==> src/rtl/vedic_mac_pipe_pkg.sv <==
// Shared constants and types for the Vedic multiply-accumulate pipeline.
//   DATA_WIDTH_DEF : default operand width N
//   ACC_GUARD_DEF  : default accumulator guard bits
//   PIPE_LAT       : register stages from input transfer to outValid
//   acc_width()    : accumulator width, 2N + guard bits
package vedic_mac_pipe_pkg;

  localparam int DATA_WIDTH_DEF = 8;
  localparam int ACC_GUARD_DEF  = 4;
  localparam int PIPE_LAT       = 3;

  function automatic int acc_width(input int n, input int guard);
    return 2 * n + guard;
  endfunction

  // Per-beat control that travels down the pipe alongside the data.
  typedef struct packed {
    logic sgn;    // two's-complement beat
    logic accum;  // add into accumulator
    logic clear;  // restart accumulator from this product
  } beat_ctrl_t;

endpackage

==> src/rtl/vedic_mult_half.sv <==
// Combinational unsigned HALF_W x HALF_W multiplier, Urdhva-Tiryagbhyam
// (vertical and crosswise) style: every output column k is the sum of all
// bit products a[i]&b[j] with i+j==k plus the carry out of column k-1.
//   a, b : HALF_W-bit unsigned operands
//   p    : 2*HALF_W-bit unsigned product
module vedic_mult_half #(
  parameter int HALF_W = 4
) (
  input  logic [HALF_W-1:0]   a,
  input  logic [HALF_W-1:0]   b,
  output logic [2*HALF_W-1:0] p
);

  localparam int PW = 2 * HALF_W;

  // Column sum plus incoming carry never exceeds PW bits.
  logic [PW-1:0] col;
  logic [PW-1:0] carry;

  always_comb begin
    p     = '0;
    col   = '0;
    carry = '0;
    for (int k = 0; k < PW; k++) begin
      col = carry;
      for (int i = 0; i < HALF_W; i++) begin
        for (int j = 0; j < HALF_W; j++) begin
          if (i + j == k) col = col + {{(PW-1){1'b0}}, a[i] & b[j]};
        end
      end
      p[k]  = col[0];
      carry = col >> 1;
    end
  end

endmodule

==> src/rtl/vedic_mac_pipe.sv <==
// Three-stage pipelined Vedic multiply-accumulate.
//   S1: operand magnitudes, product sign, beat control
//   S2: four half-width Vedic partial products
//   S3: recombine, apply sign, extend, accumulate, register result
// Ports:
//   clk, rst               : rising-edge clock, async active-high reset
//   inData_A, inData_B     : N-bit operands
//   inSigned               : 1 = two's-complement beat
//   inAccum, inClear       : accumulate / restart-accumulator controls
//   inValid, inReady       : input handshake (inReady = pipeline advance)
//   outData_C              : ACC_W-bit result
//   outOvf                 : sticky accumulator overflow
//   outValid, outReady     : output handshake
module vedic_mac_pipe
  import vedic_mac_pipe_pkg::*;
#(
  parameter  int DATA_WIDTH = DATA_WIDTH_DEF,
  parameter  int ACC_GUARD  = ACC_GUARD_DEF,
  localparam int ACC_W      = acc_width(DATA_WIDTH, ACC_GUARD)
) (
  input  logic                  clk,
  input  logic                  rst,
  input  logic [DATA_WIDTH-1:0] inData_A,
  input  logic [DATA_WIDTH-1:0] inData_B,
  input  logic                  inSigned,
  input  logic                  inAccum,
  input  logic                  inClear,
  input  logic                  inValid,
  output logic                  inReady,
  output logic [ACC_W-1:0]      outData_C,
  output logic                  outOvf,
  output logic                  outValid,
  input  logic                  outReady
);

  localparam int N = DATA_WIDTH;
  localparam int H = N / 2;
  localparam int P = 2 * N;

  // ---------------- handshake / valid shift register ----------------
  logic              adv;
  logic [PIPE_LAT:1] vld_q;
  logic [PIPE_LAT:0] vld_pipe;

  assign vld_pipe = {vld_q, inValid};
  assign outValid = vld_pipe[PIPE_LAT];
  // The whole pipe moves together; a full output that is not being taken
  // freezes every stage, which also freezes the accumulator.
  assign adv      = ~outValid | outReady;
  assign inReady  = adv;

  // ---------------- S1: sign / magnitude ----------------
  logic         a_neg, b_neg;
  logic [N-1:0] a_mag, b_mag;
  beat_ctrl_t   in_ctrl;

  // Negating -2^(N-1) in N bits yields 2^(N-1) read as unsigned.
  assign a_neg   = inSigned & inData_A[N-1];
  assign b_neg   = inSigned & inData_B[N-1];
  assign a_mag   = a_neg ? -inData_A : inData_A;
  assign b_mag   = b_neg ? -inData_B : inData_B;
  assign in_ctrl = '{sgn: inSigned, accum: inAccum, clear: inClear};

  logic [N-1:0] s1_a, s1_b;
  logic         s1_neg;
  beat_ctrl_t   s1_ctrl;

  // ---------------- S2: Vedic partial products ----------------
  // Index 3 = hi*hi, 2 = lo*hi, 1 = hi*lo, 0 = lo*lo (A term first).
  logic [3:0][H-1:0] pp_a, pp_b;
  logic [3:0][N-1:0] pp_c;
  logic [3:0][N-1:0] s2_pp;
  logic              s2_neg;
  beat_ctrl_t        s2_ctrl;

  assign pp_a = {s1_a[N-1:H], s1_a[H-1:0], s1_a[N-1:H], s1_a[H-1:0]};
  assign pp_b = {s1_b[N-1:H], s1_b[N-1:H], s1_b[H-1:0], s1_b[H-1:0]};

  for (genvar g = 0; g < 4; g++) begin : g_pp
    vedic_mult_half #(.HALF_W(H)) u_mult (
      .a (pp_a[g]),
      .b (pp_b[g]),
      .p (pp_c[g])
    );
  end

  // ---------------- S3: recombine + accumulate ----------------
  logic [P-1:0]     hh_w, mid_w, ll_w, mag, prod;
  logic [ACC_W-1:0] ext, acc, acc_n, out_n;
  logic [ACC_W:0]   sum;
  logic             add_ovf, ovf_n;

  assign hh_w  = {s2_pp[3], {N{1'b0}}};
  assign mid_w = ({{N{1'b0}}, s2_pp[2]} + {{N{1'b0}}, s2_pp[1]}) << H;
  assign ll_w  = {{N{1'b0}}, s2_pp[0]};
  assign mag   = hh_w + mid_w + ll_w;
  assign prod  = s2_neg ? -mag : mag;
  assign ext   = s2_ctrl.sgn ? {{ACC_GUARD{prod[P-1]}}, prod}
                             : {{ACC_GUARD{1'b0}}, prod};

  assign sum = {1'b0, acc} + {1'b0, ext};

  // Overflow rule follows the beat's own signedness.
  always_comb begin
    if (s2_ctrl.sgn)
      add_ovf = (acc[ACC_W-1] == ext[ACC_W-1]) && (sum[ACC_W-1] != acc[ACC_W-1]);
    else
      add_ovf = sum[ACC_W];
  end

  always_comb begin
    acc_n = acc;
    ovf_n = outOvf;
    out_n = ext;
    if (s2_ctrl.accum) begin
      if (s2_ctrl.clear) begin
        acc_n = ext;
        ovf_n = 1'b0;
      end else begin
        acc_n = sum[ACC_W-1:0];
        ovf_n = outOvf | add_ovf;
      end
      out_n = acc_n;
    end
  end

  // ---------------- registers ----------------
  always_ff @(posedge clk or posedge rst) begin
    if (rst) begin
      vld_q     <= '0;
      s1_a      <= '0;
      s1_b      <= '0;
      s1_neg    <= 1'b0;
      s1_ctrl   <= '0;
      s2_pp     <= '0;
      s2_neg    <= 1'b0;
      s2_ctrl   <= '0;
      acc       <= '0;
      outData_C <= '0;
      outOvf    <= 1'b0;
    end else if (adv) begin
      vld_q   <= vld_pipe[PIPE_LAT-1:0];
      s1_a    <= a_mag;
      s1_b    <= b_mag;
      s1_neg  <= a_neg ^ b_neg;
      s1_ctrl <= in_ctrl;
      s2_pp   <= pp_c;
      s2_neg  <= s1_neg;
      s2_ctrl <= s1_ctrl;
      // Only a real beat leaving S2 touches the result and accumulator.
      if (vld_pipe[2]) begin
        acc       <= acc_n;
        outData_C <= out_n;
        outOvf    <= ovf_n;
      end
    end
  end

endmodule

==> config.mk <==
export PLATFORM = ihp-sg13g2
export DESIGN_NAME = vedic_mac_pipe
export DESIGN_NICKNAME = d
export VERILOG_FILES = /design/src/rtl/vedic_mac_pipe_pkg.sv /design/src/rtl/vedic_mult_half.sv /design/src/rtl/vedic_mac_pipe.sv
export SDC_FILE = /design/constraint.sdc
export NUM_CORES = 1
export LEC_CHECK = 0
export ABC_AREA = 1
export BUFFER_PORTS_ARGS = -buffer_cell sg13g2_buf_4
export CORE_UTILIZATION = 62
export DETAILED_ROUTE_END_ITERATION = 16
export PLACE_DENSITY_LB_ADDON = 0.05
export REMOVE_ABC_BUFFERS = 1
export SETUP_SLACK_MARGIN = 0.1
export SYNTH_ARGS = -nofsm -noshare
export SYNTH_HDL_FRONTEND = slang
export SYNTH_SLANG_ARGS = --single-unit
export TNS_END_PERCENT = 30
==> constraint.sdc <==
create_clock -name clk -period 3.4 [get_ports clk]
set_input_delay 0.17 -clock clk [delete_from_list [all_inputs] [get_ports clk]]
set_output_delay 0.17 -clock clk [all_outputs]
set_load 0.01 [all_outputs]
Word level (Yosys, flattened, before mapping). Index checks and enable logic that the tools add are counted. W data, S select, Z words.

Muxes and demuxes: 8. $add $sub $neg: 63. Equal/unequal tests: 2. Reductions and logical operators: 3. Bitwise gates (word level): 70.

Operator list (count): $add A5 B1 Y5 (16); $and A1 B1 Y1 (66); $mux W20 (3); $add A4 B1 Y4 (12); $add A6 B1 Y6 (8); $add A3 B1 Y3 (8); $add A20 B20 Y21 (1); $add A1 B1 Y2 (8); $add A16 B13 Y16 (1); $add A16 B8 Y16 (1); $mux W16 (1); $mux W8 (2); $neg A16 Y16 (1); $neg A8 Y8 (2); $add A8 B8 Y9 (1); $add A2 B1 Y2 (4); $reduce_and A3 Y1 (1); $mux W1 (2); $or A1 B1 Y1 (2); $reduce_and A2 Y1 (1); $eq A1 B1 Y1 (1); $logic_and A1 B1 Y1 (1); $ne A1 B1 Y1 (1); $not A1 Y1 (1); $xor A1 B1 Y1 (1).

Output and inout bits: 23. Register bits after elaboration: 100. Logic and storage cells: 164. Bits of input ports: 23.

Logic depth before layout (Yosys ltp). Gate-level depths: netlist of run 1.

Depth after elaboration: 15. Mapped depth: 38.

By module. Synthesis of run 1 repeated with hierarchy kept, for this count alone.

Cell total of the unflattened synthesis: 1149. Area, all modules: 14468.0 µm².

By module, submodules not included: vedic_mac_pipe (cells an instance 761, instances 1, sequential area each 4898.9 µm², area an instance 10948.1 µm²); vedic_mult_half (cells an instance 97, instances 4, sequential area each 0.0 µm², area an instance 880.0 µm²).

Least setup slack after synthesis of run 1. OpenSTA, ideal clock, no wires.

Path type: flip-flop to flip-flop. Start point: register s1_a[1]. End point: register s2_pp[22] (netlist name). Required time: 3.276 ns. Buffers on the path: 1. Clock period less this slack: 2.665 ns. Path slack: 0.735 ns. Setup time: 0.124 ns. Arrival: 2.541 ns. Stages on the path, launching flop included: 28. Cells stage by stage: dfrbpq_1 -> buf_16 -> nand2_2 -> inv_4 -> nand3_1 -> nand2b_2 -> nand2_2 -> nand2_2 -> a21oi_2 -> nor2_2 -> inv_1 -> nand2_2 -> xnor2_1 -> xnor2_1 -> xnor2_1 -> nor2_2 -> nor2_2 -> xnor2_1 -> xnor2_1 -> inv_2 -> o21ai_1 -> xor2_1 -> xnor2_1 -> nand2_2 -> a21oi_2 -> xnor2_1 -> xor2_1 -> a21oi_1.

Cells in the longest elaborated chain, start to end: 15. Elaborated cells on any way between the ends: 18.

RTL lines: from (decl) (RTL line vedic_mac_pipe.sv:64) `logic [N-1:0] s1_a, s1_b;`; from (signal assigned) (RTL line vedic_mac_pipe.sv:143) `s1_a <= a_mag;`; $and A1 B1 Y1 (RTL line vedic_mult_half.sv:28) `if (i + j == k) col = col + {{(PW-1){1'b0}}, a[i] & b[j]};`; $add A1 B1 Y2 (2 in a row) (RTL line vedic_mult_half.sv:28); $add A6 B1 Y6 (2 in a row) (RTL line vedic_mult_half.sv:28); $add A5 B1 Y5 (4 in a row) (RTL line vedic_mult_half.sv:28); $add A4 B1 Y4 * (3 in a row) (RTL line vedic_mult_half.sv:28); $add A3 B1 Y3 * (2 in a row) (RTL line vedic_mult_half.sv:28); $add A2 B1 Y2 * (RTL line vedic_mult_half.sv:28); to (signal assigned) (RTL line vedic_mac_pipe.sv:147) `s2_pp <= pp_c;`; to (decl) (RTL line vedic_mac_pipe.sv:72) `logic [3:0][N-1:0] s2_pp;`.

Every way passes the cells marked *; elsewhere a longest branch is shown, timed or not. A chain may end at the register's enable or synchronous reset.

Worst setup path after layout of run 1.
Start point: register s1_a[5]. End point: register s2_pp (netlist bit hh_w[14]).

The elaborated chain is that of the path after synthesis.

==> metrics.md, run 1 <==
| Metric | Value |
|---|---|
| Routed wire per std cell | `19.7 µm` |
| RSZ-0062 raised after global routing | `yes` |
| Clock Tree Buf Depth | `2` |
| # H-tree levels | `4` |
| Worst path arrival time | `3200 ps` |
| Commonest cells in the netlist | `nand2_1 (186), inv_1 (115), dfrbpq_1 (100), xnor2_1 (88), nor2_1 (86)` |
| Max-fanout violation count | `1` |
| Total track usage | `0.0933` |
| Failing checks | `fanout limit` |
| I/O Buffers | `45` |
| CTS tree | `done` |
| Post CTS Setup Buffer Count | `0` |
| Vias in the first global route | `~6,700` |
| Synth Area per Inst | `13.0 µm²` |
| Netlist Area Pre-Place | `13,800 µm²` |
| Vias post-DR | `6,519` |
| Routed Antenna Nets | `0` |
| Yosys top cell by area | `dfrbpq_1` |
| # Max-Cap Violations | `0` |
| Clock root cell | `buf_8` |
| Worst EP required | `3570 ps` |
| Slew Viols, Final | `0` |
| Crit path time final | `3020 ps` |
| Multi-input gate area | `7750 µm²` |
| Die ar. | `34,000 µm²` |
| Leading post-synthesis cells by cell area | `dfrbpq_1 (35%), nand2_1 (9.8%), xnor2_1 (9.2%)` |
| Final wirelength | `22,700 µm` |
| Crit end category | `flop` |
| Sequential fraction of the synthesis area | `0.354` |
| Fillers | `1,145` |
| Final Hold Fails | `0` |
| Clk Latency, worst-skew pair | `around 300 ps` |
| Pin count of the biggest net entering global routing | `17` |
| Post-synth top flop | `dfrbpq_1` |
| Worst clock skew | `~11 ps` |
| Count leader, synth | `nand2_1` |
| Row count | `39` |
| Area Overhead vs Synth | `10.3%` |
| Initial antenna violation count | `0` |
| Critical path startpoint category | `flop` |
| Period utilisation layout | `0.889` |
| Maximum clock frequency | `0.331 GHz` |
| Layout cell share with drive strength beyond 1 | `0.159` |
| Io pins | `46` |
| FF/Latch Area | `4900 µm²` |
| Setup_tns | `0 ps` |
| Post-Syn Instances | `1,062` |
| Synth warn | `1` |
| Yosys top cell area share | `0.354` |
| Tightest Pin Transition | `237 ps` |
| CTS Buf Count | `17` |
| Final instance count without filler cells | `between 1,000 and 1,500` |
| Nets@finish | `1,167` |
| Slew margin rel. | `0.906` |
| Unique masters post-synth | `32` |
| Yosys reg bits | `100` |
| Placed Cells | `1,125` |
| Initial Util | `0.631` |
| Grt total ovfl | `0` |
| Drt first pass iters | `5` |
| Placer Congestion | `about 0.49` |
| Core ar. | `21,900 µm²` |
| Die width | `between 150 and 200 µm` |
| ANT cells | `0` |
| CTS sink count | `100` |
| Tap cells | `0` |
| Crit Path Category | `reg2reg` |
| Clock slew at reported path FFs | `roughly 30 ps` |
| Global-route wire length before repair | `roughly 38,000 µm` |
| Chip height | `approximately 180 µm` |
| HPWL after DPL | `18,000 µm` |
| Remaining DRCs | `0` |
| Setup Viol. Count Final | `0` |
| Vias/cell | `between 5 and 6` |
| Hold crit path type | `in2reg` |
| Crit path max fanout | `7` |
| DR iter-0 viols | `293` |
| Status | `finished, violations left` |
[layer usage]
metal	routed length, µm	global-route usage	up-vias
Metal1	-	-	3606
Metal4	957	0	0
Metal3	9810	0.146	140
Metal5	0	0	-
Metal2	12000	0.237	2773
[flip-flops by register name (all words and copies together) (netlist names), 8 cells and up]
name / count
s2_pp: 16
outData_C: 20
hh_w: 8
s1_a: 8
s1_b: 8
ll_w: 8
acc: 20
[placed cells by master, fill, tap and decap left out]
master    Yosys  layout
a21oi_1      79      79
nor2b_2       1       1
buf_4         4      45
nand4_1       1       1
buf_1        25      59
nor2_2       23      23
nand2_2      68      68
nand3b_1     13      13
inv_2         8       8
buf_8         6       1
dfrbpq_2      0       1
a21o_1       15      15
nor2b_1      16      16
nand2b_1     19      19
nand2_1     186     186
inv_4         3       3
xor2_1       28      28
nor3_1        3       3
or2_1         5       5
nor3_2        1       1
mux2_1        3       3
nand3_1      44      44
o21ai_1      85      85
and2_1        7       7
xnor2_1      88      88
buf_16        1      16
nor2_1       86      86
buf_2         6       1
nand2b_2      4       4
dfrbpq_1    100      99
a22oi_1       7       7
inv_1       115     127
a21oi_2      12      12
[what timing repair did]
action	4_1_cts	5_1_grt
resized for setup	0	2
setup endpoints to repair	0	6
hold buffers	0	0
[worst paths after layout]
| check | startpoint | endpoint | slack, ps | cells past startpoint |
|---|---|---|---|---|
| max reg2reg | s1_a[5]$_DFFE_PP0P_ | hh_w[14]$_DFFE_PP0P_ | 380 | 27 |
| min in group asynchronous | rst | ll_w[2]$_DFFE_PP0P_ | 220 | 2 |
| min reg2reg | s1_ctrl[0]$_DFFE_PP0P_ | s1_ctrl[0]$_DFFE_PP0P_ | 290 | 2 |
| max | s1_a[5]$_DFFE_PP0P_ | hh_w[14]$_DFFE_PP0P_ | 380 | 27 |
| min | inAccum | s1_ctrl[1]$_DFFE_PP0P_ | 40 | 3 |
| max in group asynchronous | rst | hh_w[14]$_DFFE_PP0P_ | 2370 | 5 |
[area by class of cell]
class	count	share of cell area
repair buffers	105	0.0714
clock inverters	12	0.00428
flip-flops and latches	100	0.321
multi-input cells	794	0.507
inverters	126	0.0469
clock buffers	17	0.0491
[worst max-delay path, cell delays in order, from the launching register on]
cell and delay [ps]:
dfrbpq_1 200, buf_2 150, nand2_2 90, inv_4 40
nand3_1 110, nand2b_2 170, nand2_2 60, nand2_2 70
a21oi_2 90, nor2_1 70, inv_2 40, nand2_2 40
xnor2_1 110, xnor2_1 130, xnor2_1 130, nor2_2 90
nor2_2 50, xnor2_1 120, xnor2_1 150, inv_1 60
o21ai_1 130, xor2_1 170, xnor2_1 150, nand2_2 80
a21oi_2 80, xnor2_1 120, xor2_1 130, a21oi_1 70
[kinds of logic after synthesis]
kind of cell,count (synthesis),synth area share
XOR/XNOR,116,0.122
AO/OA/AOI/OAI,198,0.139
multiplexers,3,0.00393
buffers and inverters,168,0.0865
AND/OR/NAND/NOR,477,0.295
flip-flops,100,0.354
[stage by stage]
step / worst slack, ps / cell area (µm²) / util / hold WS [ps]
5_1_grt: 87.8 / 15300 / 0.696 / 16.2
4_1_cts: 338 / 15300 / 0.696 / 30.8
2_1_floorplan: 695 / 13400 / - / 271
6_report: 378 / 15300 / 0.696 / 43.7
3_3_place_gp: 435 / 14500 / 0.659 / 281
3_5_place_dp: 354 / 14500 / 0.659 / 286
Power of run 1 is not shown: default switching activity piles up to over one toggle a cycle in this logic, so the estimate is an artifact.
==> inputs of run 2 (changes only) <==
--- a/config.mk
+++ b/config.mk
@@ -5,7 +5,6 @@
 export SDC_FILE = /design/constraint.sdc
 export NUM_CORES = 1
 export LEC_CHECK = 0
-export ABC_AREA = 1
 export BUFFER_PORTS_ARGS = -buffer_cell sg13g2_buf_4
 export CORE_UTILIZATION = 62
 export DETAILED_ROUTE_END_ITERATION = 16
==> run 2 against run 1 <==
Effect of this change:
- the flow still finishes with violations (fanout limit)
- hold slack lost 6.3 ps
- final area grew 23%
- register-to-register slack lost 240 ps
- fmax shrank 7.3%
- highest routed layer is now Metal5
==> metrics.md, run 2 <==
| Metric | Value |
|---|---|
| Critical path startpoint category | `flop (unchanged)` |
| Crit path max fanout | `6 (was 7)` |
| Clock root cell | `buf_8 (unchanged)` |
| Top Metal Used | `Metal5 (was Metal4)` |
| Total track usage | `0.105 (was 0.0933)` |
| Vias post-DR | `9,308 (was 6,519)` |
| Most used cell along the critical path | `buf_1 (was xnor2_1)` |
| Routed Antenna Nets | `0 (unchanged)` |
| Vias/cell | `6.39 (was 5.65)` |
| RR Endpoint | `outData_C[18]$_DFFE_PP0P_ (was hh_w[14]$_DFFE_PP0P_)` |
| Tightest Pin Transition | `374 ps (was 237 ps)` |
| Count leader, synth | `nand2_1 (unchanged)` |
| HPWL after DPL | `24,500 µm (was 18,000 µm)` |
| Clk Latency, worst-skew pair | `300 ps (about the same)` |
| Core ar. | `26,800 µm² (was 21,900 µm²)` |
| Hold crit path type | `in2reg (unchanged)` |
| Commonest cells in the netlist | `nand2_1 (195), o21ai_1 (157), buf_1 (106), xnor2_1 (106), dfrbpq_1 (100) (was nand2_1 (186), inv_1 (115), dfrbpq_1 (100), xnor2_1 (88), nor2_1 (86))` |
| Placer Congestion | `0.480 (was 0.493)` |
| Post-synth top flop | `dfrbpq_1 (unchanged)` |
| Peak supply drop | `roughly 7600 µV` |
| Bufs and invs on worst path | `6 (was 4)` |
| Clock Tree Buf Depth | `2 (unchanged)` |
| Io pins | `46 (unchanged)` |
| Metal3 WL post-DR | `13,300 µm (was 9810 µm)` |
| Synth Area per Inst | `12.6 µm² (was 13.0 µm²)` |
| Final wirelength | `31,200 µm (was 22,700 µm)` |
| Die width | `200 µm (was 184 µm)` |
| FF-to-FF path depth | `23 (was 27)` |
| Critical Path Max Stage Delay | `220 ps (was 200 ps)` |
| # Max-Cap Violations | `0 (unchanged)` |
| Max-fanout violation count | `1 (unchanged)` |
| Worst hold slack | `37.4 ps (was 43.7 ps)` |
| Routed wire per std cell | `21.4 µm (was 19.7 µm)` |
| Status | `finished, violations left (unchanged)` |
| LEAKAGE | `591 nW` |
| Worst clock skew | `7.35 ps (was 11.1 ps)` |
| Die ar. | `40,000 µm² (was 34,000 µm²)` |
| Grt total ovfl | `0 (unchanged)` |
| Layout cell share with drive strength beyond 1 | `0.0776 (was 0.159)` |
| CP delay by family, top | `compound AO/OA/AOI/OAI gates (was XOR/XNOR gates)` |
| Initial Util | `0.631 (about the same)` |
| I/O Buffers | `45 (unchanged)` |
| CTS Buf Count | `17 (unchanged)` |
| Tap cells | `0 (unchanged)` |
| Final Hold Fails | `0 (unchanged)` |
| Crit Path Category | `reg2reg (unchanged)` |
| Commonest cells after routing, fill and taps aside | `nand2_1 (194), o21ai_1 (157), buf_1 (150) (was nand2_1 (186), inv_1 (127), dfrbpq_1 (99))` |
| Crit end category | `flop (unchanged)` |
| ANT cells | `0 (unchanged)` |
| Nets@finish | `1,470 (was 1,167)` |
| Chip height | `200 µm (was 184 µm)` |
| Final instance count without filler cells | `1,457 (was 1,154)` |
| # H-tree levels | `4 (unchanged)` |
| Slew margin rel. | `0.851 (was 0.906)` |
| Worst reg2reg startpoint | `s2_pp[9]$_DFFE_PP0P_ (was s1_a[5]$_DFFE_PP0P_)` |
| Crit path time final | `3260 ps (was 3020 ps)` |
| Maximum clock frequency | `0.307 GHz (was 0.331 GHz)` |
| CP max-delay cell | `nor4_2 (was dfrbpq_1)` |
| Clock slew at reported path FFs | `30 ps (about the same)` |
| Largest regs | `acc (20), outData_C (20), s2_pp (16) (unchanged)` |
| Drt first pass iters | `5 (unchanged)` |
| Sequential fraction of the synthesis area | `0.290 (was 0.354)` |
| DR iter-0 viols | `608 (was 293)` |
| Total power divided by cell area | `473 nW/µm²` |
| Worst min-delay path endpoint | `s1_b[0]$_DFFE_PP0P_ (was s1_ctrl[1]$_DFFE_PP0P_)` |
| Post-Syn Instances | `1,335 (was 1,062)` |
| Metal4 wire len | `1500 µm (was 957 µm)` |
| Register-to-register setup slack | `140 ps (was 380 ps)` |
| Unique masters post-synth | `35 (was 32)` |
| CTS sink count | `100 (unchanged)` |
| Pin count of the biggest net entering global routing | `17 (unchanged)` |
| Synth warn | `1 (unchanged)` |
| Worst Hold Depth | `3 (unchanged)` |
| Initial antenna violation count | `0 (unchanged)` |
| RSZ-0062 raised after global routing | `yes (unchanged)` |
| Yosys top cell by area | `dfrbpq_1 (unchanged)` |
| Global-route wire length before repair | `51,100 µm (was 38,100 µm)` |
| Cells along the critical path | `a22oi_1, o21ai_1, a221oi_1, buf_2, buf_1, o21ai_1, a21oi_2, o21ai_1, nand3_1, nor4_2, buf_1, or3_1, nand2_1, and2_1, a221oi_1, buf_1, nand2_2, nor4_2, buf_2, buf_1, or4_1, a21oi_1, a221oi_1` |
| Period utilisation layout | `0.959 (was 0.889)` |
| Setup Viol. Count Final | `0 (unchanged)` |
| Netlist Area Pre-Place | `16,900 µm² (was 13,800 µm²)` |
| Area Overhead vs Synth | `11.4% (was 10.3%)` |
| Leading post-synthesis cells by cell area | `dfrbpq_1 (29%), xnor2_1 (9.1%), o21ai_1 (8.4%) (was dfrbpq_1 (35%), nand2_1 (9.8%), xnor2_1 (9.2%))` |
| Slew Viols, Final | `0 (unchanged)` |
| Yosys reg bits | `100 (unchanged)` |
| Metal2 WL | `16,400 µm (was 12,000 µm)` |
| Remaining DRCs | `0 (unchanged)` |
| Failing checks | `fanout limit (unchanged)` |
| Worst EP required | `3570 ps (about the same)` |
| Vias in the first global route | `8,853 (was 6,668)` |
| Worst path arrival time | `3430 ps (was 3200 ps)` |
| Worst Hold Launch | `inData_B[0] (was inAccum)` |
| Yosys top cell area share | `0.290 (was 0.354)` |
| Placed Cells | `1,392 (was 1,125)` |
| Most common cell after layout, fill and taps aside | `nand2_1 (unchanged)` |
| CTS tree | `done (unchanged)` |
| Row count | `43 (was 39)` |
run 2: stage by stage:
step | utilization | cell area (µm²) | setup WS [ps] | total power [mW] | TNS (ps)
finish | 0.703 | 18800 | 139 | 8.90 | 0
CTS | 0.692 | 18500 | 67.9 | 8.69 | 0
global placement | 0.656 | 17600 | -76.9 | 7.37 | -349
detailed placement | 0.656 | 17600 | -213 | 7.47 | -1490
global route | 0.703 | 18800 | -127 | 9.59 | -910
floorplan | - | 15900 | -517 | 6.24 | -8930
run 2: repair_timing:
item | CTS | global route
pin swaps | 8 | 41
resized for setup | 3 | 31
hold buffers | 0 | 0
setup buffers | 14 | 22
setup endpoints to repair | 9 | 14
run 2: how the worst max path moves through the flow:
| stage | start | end | slack [ps] | cells past startpoint |
|---|---|---|---|---|
| final | s2_pp[9]$_DFFE_PP0P_ | outData_C[18]$_DFFE_PP0P_ | 140 | 23 |
| after global routing | s2_pp[9]$_DFFE_PP0P_ | acc[18]$_DFFE_PP0P_ | -130 | 20 |
| after CTS | s2_pp[9]$_DFFE_PP0P_ | outData_C[17]$_DFFE_PP0P_ | 70 | 21 |
| after detailed placement | s2_pp[16]$_DFFE_PP0P_ | outData_C[19]$_DFFE_PP0P_ | -210 | 19 |
| after global placement | s2_pp[16]$_DFFE_PP0P_ | outData_C[19]$_DFFE_PP0P_ | -80 | 19 |
| after floorplan | vld_q[3]$_DFFE_PP0P_ | outData_C[17]$_DFFE_PP0P_ | -520 | 8 |
run 2: logic make-up (layout without fill, tap and decap cells):
family / after synthesis / in the layout / synth area share
buf+inv: 171 / 293 / 0.0718
compound gates: 338 / 338 / 0.201
simple gates: 561 / 561 / 0.288
xor+xnor: 137 / 137 / 0.118
mux: 28 / 28 / 0.0313
flops: 100 / 100 / 0.290
run 2: power by group:
part           internal, mW  total (mW)  switching (mW)
Clock                 0.716        1.08           0.366
Combinational          2.37        5.29            2.92
Sequential             2.21        2.53           0.317
run 2: final cells by class:
class | count | area, µm²
fillers | 1396 | 7960
multi-input cells | 1064 | 10900
repair buffers | 214 | 1940
inverters | 50 | 272
clock inverters | 12 | 65.3
flip-flops and latches | 100 | 4910
clock buffers | 17 | 749
run 2: worst reg2reg max path: stages (launching register included):
cell,delay [ps]
dfrbpq_2,210
a22oi_1,120
o21ai_1,140
a221oi_1,90
buf_2,110
buf_1,90
o21ai_1,160
a21oi_2,120
o21ai_1,110
nand3_1,120
nor4_2,190
buf_1,140
or3_1,140
nand2_1,100
and2_1,100
a221oi_1,190
buf_1,150
nand2_2,100
nor4_2,220
buf_2,160
buf_1,100
or4_1,120
a21oi_1,70
a221oi_1,80
run 2: routing by layer:
metal	track usage	up-vias
Metal3	0.162	253
Metal1	-	4895
Metal2	0.265	4153
Metal5	0.000355	-
Metal4	0.00255	7
Power figures use the tool's default switching activity.
==> inputs of run 3 (changes only) <==
--- a/config.mk
+++ b/config.mk
@@ -6,7 +6,7 @@
 export NUM_CORES = 1
 export LEC_CHECK = 0
 export BUFFER_PORTS_ARGS = -buffer_cell sg13g2_buf_4
-export CORE_UTILIZATION = 62
+export CORE_UTILIZATION = 58
 export DETAILED_ROUTE_END_ITERATION = 16
 export PLACE_DENSITY_LB_ADDON = 0.05
 export REMOVE_ABC_BUFFERS = 1
==> constraint.sdc (replaced) <==
create_clock -name clk -period 2.8 [get_ports clk]
set_input_delay 0.28 -clock clk [delete_from_list [all_inputs] [get_ports clk]]
set_output_delay 0.28 -clock clk [all_outputs]
set_load 0.01 [all_outputs]
==> run 3 against run 2 <==
Effect of this change:
- the run ends with fanout limit, setup timing unresolved
- hold slack improved by 110 ps
- register-to-register slack got worse by 580 ps
- final area rose by 7.4%
- final cell count rose by 12%
- count of clock-buffer cells in the layout did not move
- wire length rose by 8.7%
- sequential cell count did not move
- global-route usage rose by 0.18 points
- largest cell class unchanged
==> metrics.md, run 3 (synthesis results as in run 2) <==
| Metric | Value |
|---|---|
| Internal | `7.08 mW (was 5.30 mW)` |
| Total track usage | `0.106 (was 0.105)` |
| Grt total ovfl | `0 (unchanged)` |
| Worst EP required | `2970 ps (was 3570 ps)` |
| HPWL after DPL | `26,800 µm (was 24,500 µm)` |
| Worst Hold Depth | `3 (unchanged)` |
| Clock slew at reported path FFs | `30 ps (about the same)` |
| Slew Viols, Final | `0 (unchanged)` |
| CP startpoint | `s2_pp[9]$_DFFE_PP0P_ (unchanged)` |
| # Max-Cap Violations | `0 (unchanged)` |
| Chip height | `206 µm (was 200 µm)` |
| Tightest Pin Transition | `448 ps (was 374 ps)` |
| Worst reg2reg startpoint | `s2_pp[9]$_DFFE_PP0P_ (unchanged)` |
| Clk Latency, worst-skew pair | `310 ps (was 300 ps)` |
| Core ar. | `28,300 µm² (was 26,800 µm²)` |
| Hold crit path type | `in2reg (unchanged)` |
| Fin util | `0.714 (was 0.703)` |
| Largest regs | `acc (20), outData_C (20), s2_pp (16) (unchanged)` |
| Reg power frac | `0.256 (was 0.284)` |
| Initial antenna violation count | `0 (unchanged)` |
| # H-tree levels | `4 (unchanged)` |
| Area Overhead vs Synth | `19.6% (was 11.4%)` |
| Sw frac | `0.401 (was 0.405)` |
| Worst path arrival time | `3410 ps (was 3430 ps)` |
| Io pins | `46 (unchanged)` |
| Routed Antenna Nets | `0 (unchanged)` |
| Vias post-DR | `10,062 (was 9,308)` |
| LEAKAGE | `614 nW (was 591 nW)` |
| Cts hold-fix bufs | `0 (unchanged)` |
| Crit path max fanout | `5 (was 6)` |
| Vias in the first global route | `9,514 (was 8,853)` |
| Nets@finish | `1,644 (was 1,470)` |
| Slew margin rel. | `0.821 (was 0.851)` |
| Gate power share | `0.633 (was 0.594)` |
| Fillers | `1,440 (was 1,396)` |
| Most common cell after layout, fill and taps aside | `buf_1 (was nand2_1)` |
| Status | `finished, violations left (unchanged)` |
| Total power | `11.8 mW (was 8.90 mW)` |
| Maximum clock frequency | `0.308 GHz (was 0.307 GHz)` |
| Routed wire per std cell | `20.8 µm (was 21.4 µm)` |
| Layout cell share with drive strength beyond 1 | `0.0920 (was 0.0776)` |
| Failing checks | `fanout limit, setup timing (was fanout limit)` |
| Psw | `4.75 mW (was 3.60 mW)` |
| ANT cells | `0 (unchanged)` |
| Final wirelength | `33,900 µm (was 31,200 µm)` |
| Row count | `44 (was 43)` |
| Placer Congestion | `0.481 (was 0.480)` |
| Worst hold slack | `151 ps (was 37.4 ps)` |
| Pin count of the biggest net entering global routing | `17 (unchanged)` |
| I/O Buffers | `45 (unchanged)` |
| Fin worst setup slack | `-446 ps (was 139 ps)` |
| Crit end category | `flop (unchanged)` |
| Critical path startpoint category | `flop (unchanged)` |
| RR Endpoint | `acc[16]$_DFFE_PP0P_ (was outData_C[18]$_DFFE_PP0P_)` |
| Setup_tns | `-5090 ps (was 0 ps)` |
| Die ar. | `42,300 µm² (was 40,000 µm²)` |
| CTS sink count | `100 (unchanged)` |
| Global-route wire length before repair | `55,000 µm (was 51,100 µm)` |
| Final Hold Fails | `0 (unchanged)` |
| Commonest cells after routing, fill and taps aside | `buf_1 (299), nand2_1 (191), o21ai_1 (157) (was nand2_1 (194), o21ai_1 (157), buf_1 (150))` |
| Worst Setup EP | `acc[16]$_DFFE_PP0P_ (was outData_C[18]$_DFFE_PP0P_)` |
| Initial Util | `0.597 (was 0.631)` |
| Clock root cell | `buf_8 (unchanged)` |
| Tap cells | `0 (unchanged)` |
| Crit path time final | `3250 ps (was 3260 ps)` |
| Worst clock skew | `9.21 ps (was 7.35 ps)` |
| CTS tree | `done (unchanged)` |
| Crit Path Category | `reg2reg (unchanged)` |
| RSZ-0062 raised after global routing | `yes (unchanged)` |
| Total power divided by cell area | `586 nW/µm² (was 473 nW/µm²)` |
| Drt first pass iters | `4 (was 5)` |
| FF-to-FF path depth | `26 (was 23)` |
| Die width | `206 µm (was 200 µm)` |
| Peak supply drop | `14,200 µV (was 7570 µV)` |
| Period utilisation layout | `1.16 (was 0.959)` |
| Remaining DRCs | `0 (unchanged)` |
| Setup Viol. Count Final | `15 (was 0)` |
| Clk network pwr share | `0.111 (was 0.122)` |
| Clock Tree Buf Depth | `2 (unchanged)` |
| Register-to-register setup slack | `-450 ps (was 140 ps)` |
| Vias/cell | `6.17 (was 6.39)` |
| Max-fanout violation count | `1 (unchanged)` |
| DR iter-0 viols | `666 (was 608)` |
| CTS Buf Count | `17 (unchanged)` |
==> run 3: how the worst min path moves through the flow <==
stage                                  start                  endpoint  slack (ps)
CTS                              inData_B[0]       s1_b[0]$_DFFE_PP0P_         110
global placement    outData_C[1]$_DFFE_PP0P_  outData_C[1]$_DFFE_PP0P_         270
floorplan             s1_ctrl[0]$_DFFE_PP0P_    s2_ctrl[0]$_DFFE_PP0P_         260
detailed placement    s1_ctrl[0]$_DFFE_PP0P_    s2_ctrl[0]$_DFFE_PP0P_         280
finish                           inData_B[0]       s1_b[0]$_DFFE_PP0P_         150
global route                     inData_B[0]       s1_b[0]$_DFFE_PP0P_         120
==> run 3: metal layers <==
layer / wire [µm] / up-vias / global-route usage
Metal5: 73 / - / 0.000500
Metal2: 17800 / 4468 / 0.271
Metal3: 14100 / 347 / 0.162
Metal4: 2010 / 5 / 0.00442
Metal1: - / 5242 / -
==> run 3: repair_timing <==
item | CTS | global route
gates resized for setup | 29 | 29
setup buffers | 19 | 9
pin swaps | 49 | 33
endpoints found under the setup margin | 17 | 24
==> run 3: power groups by stage <==
stage	Sequential, mW	Clock (mW)	Combinational, mW
3_5_place_dp	3.04	0	6.97
4_1_cts	3.03	1.34	7.24
3_3_place_gp	3.03	0	6.81
6_report	3.03	1.32	7.49
5_1_grt	3.09	1.39	8.25
2_1_floorplan	3.11	0	4.46
==> run 3: through the flow <==
| step | instance area (µm²) | worst slack (ps) | cells |
|---|---|---|---|
| after floorplan | 15900 | -1150 | 1214 |
| after global placement | 19000 | -292 | 1574 |
| after detailed placement | 19000 | -424 | 1574 |
| after CTS | 20000 | -351 | 1622 |
| after global routing | 20200 | -673 | 1631 |
| final | 20200 | -446 | 1631 |
==> run 3: area by class of cell <==
cell class	count	area [µm²]	share of cell area
sequential	100	4910	0.243
multi-input combinational	1064	10900	0.539
inverter	50	272	0.0135
timing repair buffer	388	3310	0.164
clock buffer	17	749	0.0371
clock inverter	12	65.3	0.00323
==> run 3: critical path: stages (launching register included) <==
cell and delay, ps:
dfrbpq_2 200, buf_2 80, nor2_2 40, o21ai_1 130, a221oi_1 110, buf_2 120, buf_1 70, o21ai_1 150
mux2_2 240, buf_2 90, nand2_1 30, a22oi_1 80, nor4_2 190, nor4_2 80, xnor2_1 140, buf_2 120
buf_2 80, a21oi_2 110, mux2_2 230, a21oi_2 80, a221oi_1 100, buf_1 100, buf_1 60, buf_1 80
or4_1 170, a221oi_1 170, a221oi_1 70
